==> config.mk <==
export PLATFORM = asap7
export DESIGN_NAME = tetris_input_ctrl
export DESIGN_NICKNAME = d
export VERILOG_FILES = /design/src/rtl/tetris_pkg.sv /design/src/rtl/action_buffer.sv /design/src/rtl/tetris_input_ctrl.sv
export SDC_FILE = /design/constraint.sdc
export NUM_CORES = 1
export LEC_CHECK = 0
export BUFFER_PORTS_ARGS = -buffer_cell BUFx4_ASAP7_75t_R
export CAP_MARGIN = 20
export CORE_MARGIN = 2.5
export CORE_UTILIZATION = 61
export CORNER = TC
export CTS_CLUSTER_DIAMETER = 25
export CTS_CLUSTER_SIZE = 10
export DETAILED_ROUTE_END_ITERATION = 12
export GPL_ROUTABILITY_DRIVEN = 0
export MAX_ROUTING_LAYER = M5
export PLACE_DENSITY = 0.89
export SETUP_SLACK_MARGIN = 10.0
export SLEW_MARGIN = 20
export SYNTH_ARGS = -nofsm -noshare
export SYNTH_HDL_FRONTEND = slang
export SYNTH_SLANG_ARGS = --single-unit
==> constraint.sdc <==
# times in ps, capacitances in fF
create_clock -name Clk -period 465 [get_ports Clk]
set_clock_uncertainty 10 [all_clocks]
set_input_delay 46.5 -clock Clk [delete_from_list [all_inputs] [get_ports Clk]]
set_output_delay 46.5 -clock Clk [all_outputs]
set_load 3 [all_outputs]
==> src/rtl/tetris_pkg.sv <==
// Shared types for the Tetris keyboard front end: action codes, keycodes and
// the input-controller state encoding.
package tetris_pkg;

    typedef enum logic [2:0] {
        NONE      = 3'd0,
        LEFT      = 3'd1,
        RIGHT     = 3'd2,
        SOFT_DROP = 3'd3,
        ROTATE    = 3'd4,
        HARD_DROP = 3'd5
    } action_t;

    typedef enum logic [1:0] {
        IDLE   = 2'd0,
        DELAY  = 2'd1,
        REPEAT = 2'd2,
        HOLD   = 2'd3
    } in_state_t;

    localparam logic [7:0] KEY_A     = 8'h04;
    localparam logic [7:0] KEY_D     = 8'h07;
    localparam logic [7:0] KEY_S     = 8'h16;
    localparam logic [7:0] KEY_W     = 8'h1A;
    localparam logic [7:0] KEY_SPACE = 8'h2C;

    function automatic action_t key_to_action(input logic [7:0] code);
        case (code)
            KEY_A:     return LEFT;
            KEY_D:     return RIGHT;
            KEY_S:     return SOFT_DROP;
            KEY_W:     return ROTATE;
            KEY_SPACE: return HARD_DROP;
            default:   return NONE;
        endcase
    endfunction

    // Only movement keys auto-repeat; rotate and hard drop fire once per press.
    function automatic logic is_shift(input action_t act);
        return (act == LEFT) || (act == RIGHT) || (act == SOFT_DROP);
    endfunction

endpackage

==> src/rtl/action_buffer.sv <==
// One-entry valid/ready output register. Presses overwrite a stalled entry,
// auto-repeats are dropped when it is stalled.
module action_buffer
    import tetris_pkg::*;
(
    input  logic       Clk,
    input  logic       Reset,
    input  logic       wr_en,
    input  logic       wr_force,
    input  logic [2:0] wr_data,
    input  logic       ready,
    output logic       valid,
    output logic [2:0] data
);

    logic       valid_q, valid_d;
    logic [2:0] data_q, data_d;
    logic       accept;
    logic       write;

    always_comb begin
        accept  = valid_q && ready;
        write   = wr_en && (!valid_q || accept || wr_force);
        valid_d = valid_q;
        data_d  = data_q;
        if (write) begin
            valid_d = 1'b1;
            data_d  = wr_data;
        end else if (accept) begin
            valid_d = 1'b0;
        end
    end

    always_ff @(posedge Clk) begin
        if (Reset) begin
            valid_q <= 1'b0;
            data_q  <= NONE;
        end else begin
            valid_q <= valid_d;
            data_q  <= data_d;
        end
    end

    assign valid = valid_q;
    assign data  = data_q;

endmodule

==> src/rtl/tetris_input_ctrl.sv <==
// Keycode to Tetris action converter with delayed auto-shift and auto-repeat
// paced by the VGA frame tick.
module tetris_input_ctrl
    import tetris_pkg::*;
#(
    parameter int DAS_FRAMES = 10,
    parameter int ARR_FRAMES = 2
) (
    input  logic       Clk,
    input  logic       Reset,
    input  logic [7:0] keycode,
    input  logic       frame_tick,
    output logic [2:0] action,
    output logic       action_valid,
    input  logic       action_ready,
    output logic [1:0] dbg_state
);

    localparam logic [5:0] DAS_LAST = 6'(DAS_FRAMES);
    localparam logic [5:0] ARR_LAST = 6'(ARR_FRAMES);

    logic [7:0] key_q, key_d;
    logic [7:0] prev_q, prev_d;
    in_state_t  state_q, state_d;
    logic [5:0] cnt_q, cnt_d;
    action_t    cur_act;
    logic       press;
    logic       evt_en;
    logic       evt_force;

    always_comb begin
        key_d     = keycode;
        prev_d    = key_q;
        cur_act   = key_to_action(key_q);
        press     = (cur_act != NONE) && (key_q != prev_q);
        state_d   = state_q;
        cnt_d     = cnt_q;
        evt_en    = 1'b0;
        evt_force = 1'b0;
        // Release beats press beats tick, so a tick landing on either is lost.
        if (cur_act == NONE) begin
            state_d = IDLE;
            cnt_d   = 6'd0;
        end else if (press) begin
            evt_en    = 1'b1;
            evt_force = 1'b1;
            cnt_d     = 6'd0;
            state_d   = is_shift(cur_act) ? DELAY : HOLD;
        end else if (frame_tick) begin
            case (state_q)
                DELAY: begin
                    if (cnt_q + 6'd1 == DAS_LAST) begin
                        evt_en  = 1'b1;
                        state_d = REPEAT;
                        cnt_d   = 6'd0;
                    end else begin
                        cnt_d = cnt_q + 6'd1;
                    end
                end
                REPEAT: begin
                    if (cnt_q + 6'd1 == ARR_LAST) begin
                        evt_en = 1'b1;
                        cnt_d  = 6'd0;
                    end else begin
                        cnt_d = cnt_q + 6'd1;
                    end
                end
                default: ;
            endcase
        end
    end

    always_ff @(posedge Clk) begin
        if (Reset) begin
            key_q   <= 8'h00;
            prev_q  <= 8'h00;
            state_q <= IDLE;
            cnt_q   <= 6'd0;
        end else begin
            key_q   <= key_d;
            prev_q  <= prev_d;
            state_q <= state_d;
            cnt_q   <= cnt_d;
        end
    end

    action_buffer u_buf (
        .Clk      (Clk),
        .Reset    (Reset),
        .wr_en    (evt_en),
        .wr_force (evt_force),
        .wr_data  (cur_act),
        .ready    (action_ready),
        .valid    (action_valid),
        .data     (action)
    );

    assign dbg_state = state_q;

endmodule

* Yosys cells after proc, flatten, opt, wreduce, memory -nomap -nowiden *
Cells that the tools add are included.
Widths: inputs -> output; s select.

word-level totals
  word-level logic and storage cells = 58
  register bits after elaboration = 28
  output and inout port bits = 6
  bits in latches = 0
  RAM bits = 0
  memories = 0
  ROM bits = 0

operators by class
  divide/modulo/power cells = 0
  $mul = 0
  order comparisons = 0
  add/sub/neg operators = 1
  reduce and logical (&&, ||, !) cells = 19
  bitwise logic cells = 0
  shift operators = 0
  equality and inequality tests = 13
  muxes and demuxes = 19

operators with widths
  cell                 number
  $eq 8x3->1 const B   2
  $eq 8x5->1 const B   2
  $pmux 3 s5           1
  $mux 6               2
  $pmux 6 s2           1
  $mux 2               5
  $reduce_bool 2->1    5
  $mux 1               9
  $eq 8x6->1 const B   1
  $ne 8x8->1           1
  $add 6x1->6 const B  1
  $eq 3x2->1 const B   2
  $eq 6x2->1 const B   1
  $eq 6x4->1 const B   1
  $logic_or 1x1->1     4
  $eq 3x1->1 const B   1
  $logic_and 1x1->1    3
  $logic_not 3->1      1
  $reduce_and 3->1     1
  $reduce_bool 3->1    1
  $reduce_or 3->1      1
  $eq 2x1->1 const B   1
  $eq 2x2->1 const B   1
  $pmux 1 s2           1
  3 further kinds      3

* Logic depth before layout (Yosys ltp) *
  depth in word-level cells = 9
  gate-level depth with buffers = 6
  gate-level depth less buffers = 5

* Modules after synthesis *
A second synthesis with hierarchy kept.

second synthesis, totals
  cell total of the unflattened synthesis = 136
  area total of the unflattened synthesis = 19.246 um^2

by module, submodules not included
  module             sequential area each (um^2)  cells an instance  area an instance (um^2)  instances
  tetris_input_ctrl  6.998                        115                16.680                   1
  action_buffer      1.166                        21                 2.566                    1

* Least setup slack after synthesis *
OpenSTA, ideal clock, no wires.

  path kind = flip-flop to flip-flop
  from = register state_q[1], in the netlist dbg_state[1]
  to = register u_buf.valid_q, in the netlist u_buf.valid
  stages on the path, launching flop included = 6
  arrival = 237.5 ps
  buffers on the path = 0
  required time = 433.4 ps
  path slack = 195.9 ps
  cells stage by stage = DFFHQNx1 -> XOR2x1 -> NAND2x2 -> OR5x1 -> AO32x1 -> AOI21x1

between the ends
  cells in the longest elaborated chain, start to end = 7
  elaborated cells on any way between the ends = 9
  classes of those cells = eq/ne: 2; mux: 5; reduce/logical: 2

RTL lines
  element                                      RTL line                 text
  start: declaration                           tetris_input_ctrl.sv:24  in_state_t state_q, state_d;
  start signal: assignment                     tetris_input_ctrl.sv:82  state_q <= state_d;
  $eq 2x2->1 or $eq 2x1->1 (tied branches)     tetris_input_ctrl.sv:50  case (state_q)
  $pmux 1 s2 (*)                               tetris_input_ctrl.sv:50
  $mux 1 (*)                                   tetris_input_ctrl.sv:49  end else if (frame_tick) begin
  $mux 1 (*)                                   tetris_input_ctrl.sv:44  end else if (press) begin
  $mux 1 (*)                                   tetris_input_ctrl.sv:41  if (cur_act == NONE) begin
  $logic_and 1x1->1 (*)                        action_buffer.sv:23      write = wr_en && (!valid_q || accept || wr_force);
  $mux 1 or $reduce_bool 2->1 (tied branches)  --
  end signal: assignment                       action_buffer.sv:39      valid_q <= valid_d;
  end: declaration                             action_buffer.sv:16      logic valid_q, valid_d;

Mark *: on every way between the ends. The rest lies on a longest branch, timed or not.
A chain may end at the register's enable or synchronous reset.

* Worst setup path in the final report *
Ends and elaborated chain as after synthesis.

==> impl_metrics.toml <==
[sta]
relSlewSlack = 0.802
finalHoldViolCount = 0
setup_tns_ps = 0
period_needed_ps = 284
rsz0062_at_grt = "false"
setup_violations = 0
setup_ws_ps = 181
period_share = 0.611
holdWs_ps = 2.12
max_freq_mhz = 3520
report.final.slew_viol_count = 0
tightest_slew_ps = 63.2

[cts]
root_buffer = "BUFx2"
cts_tree = "done"
cts-hold-fix-buffers = 0
cts_setup_buffers = 0
clock-sinks = 28
ctsResizeCount = 0
clk_path_buf_depth = 2
insertion_delay_ps = 52
clk_pin_slew_ps = 47
h-tree-depth = 1
cts_buffers = 3

[worst_setup_path]
start_kind = "flop"
required_ps = 496
endpoint_kind = "flop"
critPathLaunch = "dbg_state[1]"
arrival_ps = 315
reg2reg_depth = 5
crit_path_max_fanout = 9
rr_endpoint = "u_buf.valid"
r2r_setup_slack_ps = 181
critical_path_class = "flop to flop"
reg2reg_from = "dbg_state[1]"

[yosys]
netlist_area_um2 = 19.4
synth-seq-cells = 28
synthesis.nets = 150
ys_types = 28
ys_top_cells_by_area = "DFFHQNx1, XNOR2x2, NOR2x1, AND2x2, INVx1"
ys_warn_count = 1
seq_area_frac_synth = 0.421
synth.avg_cell_area_um2 = 0.141
async_flop_share = 0
synth.most_common_cell = "DFFHQNx1"
synth_ff_type = "DFFHQNx1"
syn-instance-count = 138
yosys.area.top_type_share = 0.421
yosys.area.top_type = "DFFHQNx1"
synthTopCellsByCount = "DFFHQNx1, NOR2x1, INVx1"

[placement]
io_buffers = 17
dp_slack_ps = 185
dp_hpwl_um = 245

[drt]
vias_per_cell = 5.77
drt_iter0_drc = 35
wl_per_cell_um = 1.49
ant_nets = 0
first_pass_iters = 2
vias = 1154
drt-total-wl_um = 297
post-route-drc-count = 0

[grt]
grt_max_degree = 19
grt_overflow_total = 0
grt_use_total = 0.0427
grt_pass1_vias = 1124
grt_first_pass_wirelength_um = 495

[power]
p_per_area_mw_per_mm2 = 5250
leakage_nw = 19.6
ir_drop_v = 0.00328

[die]
io_pins = 18
die_w_um = 10.6
die_y_um = 10.6
num_rows = 20
start_util = 0.646
coreArea_um2 = 30.0
dieArea_um2 = 113

[flow_run]
drv_cap = 0

[cells_and_area]
fin_nets = 173
layout-drive-gt1-share = 0.388
synthToLayoutAreaGrowth_pct = 16.8
fill_cells = 156
antenna_cells = 0

[min_path]
whs_path_depth = 2
whs_endpoint = "key_q[0]"
min_from = "keycode[0]"
hp-class = "input pin to flop"

[outcome]
status = "complete, no violations"
==> worst max path at each step <==
stage / to / slack [ps] / depth (start not counted)
6_report: u_buf.valid / 181 / 5
3_5_place_dp: u_buf.valid / 185 / 5
5_1_grt: u_buf.data[2] / 173 / 5
3_3_place_gp: u_buf.valid / 190 / 5
4_1_cts: u_buf.valid / 182 / 5
2_1_floorplan: u_buf.valid / 196 / 5
==> per-stage QoR <==
step,power (mW),cells,util,instance area (um2)
floorplan,0.0891,138,-,19.4
global placement,0.0924,191,0.733,22.0
detailed placement,0.0928,191,0.733,22.0
CTS,0.119,195,0.742,22.3
global route,0.122,200,0.754,22.7
finish,0.119,200,0.754,22.7
==> power by group <==
| group | leakage [nW] | switching [mW] | internal, mW |
|---|---|---|---|
| sequential | 6.24 | 0.00269 | 0.0723 |
| combinational | 13.1 | 0.00624 | 0.00895 |
| clock | 0.281 | 0.0210 | 0.00768 |
==> layer usage <==
layer  routed length [um]  GRT usage  vias to the layer above
M3                    138     0.0642                       31
M4                     24     0.0186                       10
M7                      0          -                        -
M2                    123     0.0685                      608
M5                     12    0.00830                        0
M6                      0          -                        0
M1                      -          -                      505
==> cells in the final DEF (no fill, tap or decap), types with 3 or more instances in the layout <==
master	count
AOI21x1	3
OAI21x1	4
OR5x1	3
AO21x2	3
AND3x1	6
AOI211x1	3
AND4x1	5
BUFx4	17
BUFx2	8
AND2x2	12
INVx1	13
XNOR2x2	11
DFFHQNx1	28
NOR2x1	14
NAND2x1	5
==> cell type report <==
class | count | area (um2) | share of cell area
Timing Repair Buffer | 22 | 2.10 | 0.0927
Clock inverter | 1 | 0.0729 | 0.00322
Multi-Input combinational cell | 91 | 10.2 | 0.452
Clock buffer | 3 | 0.219 | 0.00965
Sequential cell | 28 | 8.16 | 0.360
Inverter | 15 | 0.685 | 0.0302
Tap cell | 40 | 1.17 | 0.0515
==> critical path, stage by stage, from the launching register on <==
cell and delay, ps:
DFFHQNx1 81, XOR2x1 34, NAND2x2 22, OR5x1 60, AO32x1 48, AOI21x1 16
==> state kept, by name, summed over array words and instances (netlist names) <==
name / count
prev_q: 8
cnt_q: 6
dbg_state: 2
key_q: 8
u_buf.data: 3
u_buf.valid: 1
==> cells by family after synthesis <==
group	Yosys count	share of synthesized area
buf+inv	19	0.0504
xor+xnor	14	0.117
simple gates	55	0.268
compound gates	22	0.144
flops	28	0.421
(Power assumes the default switching activity.)
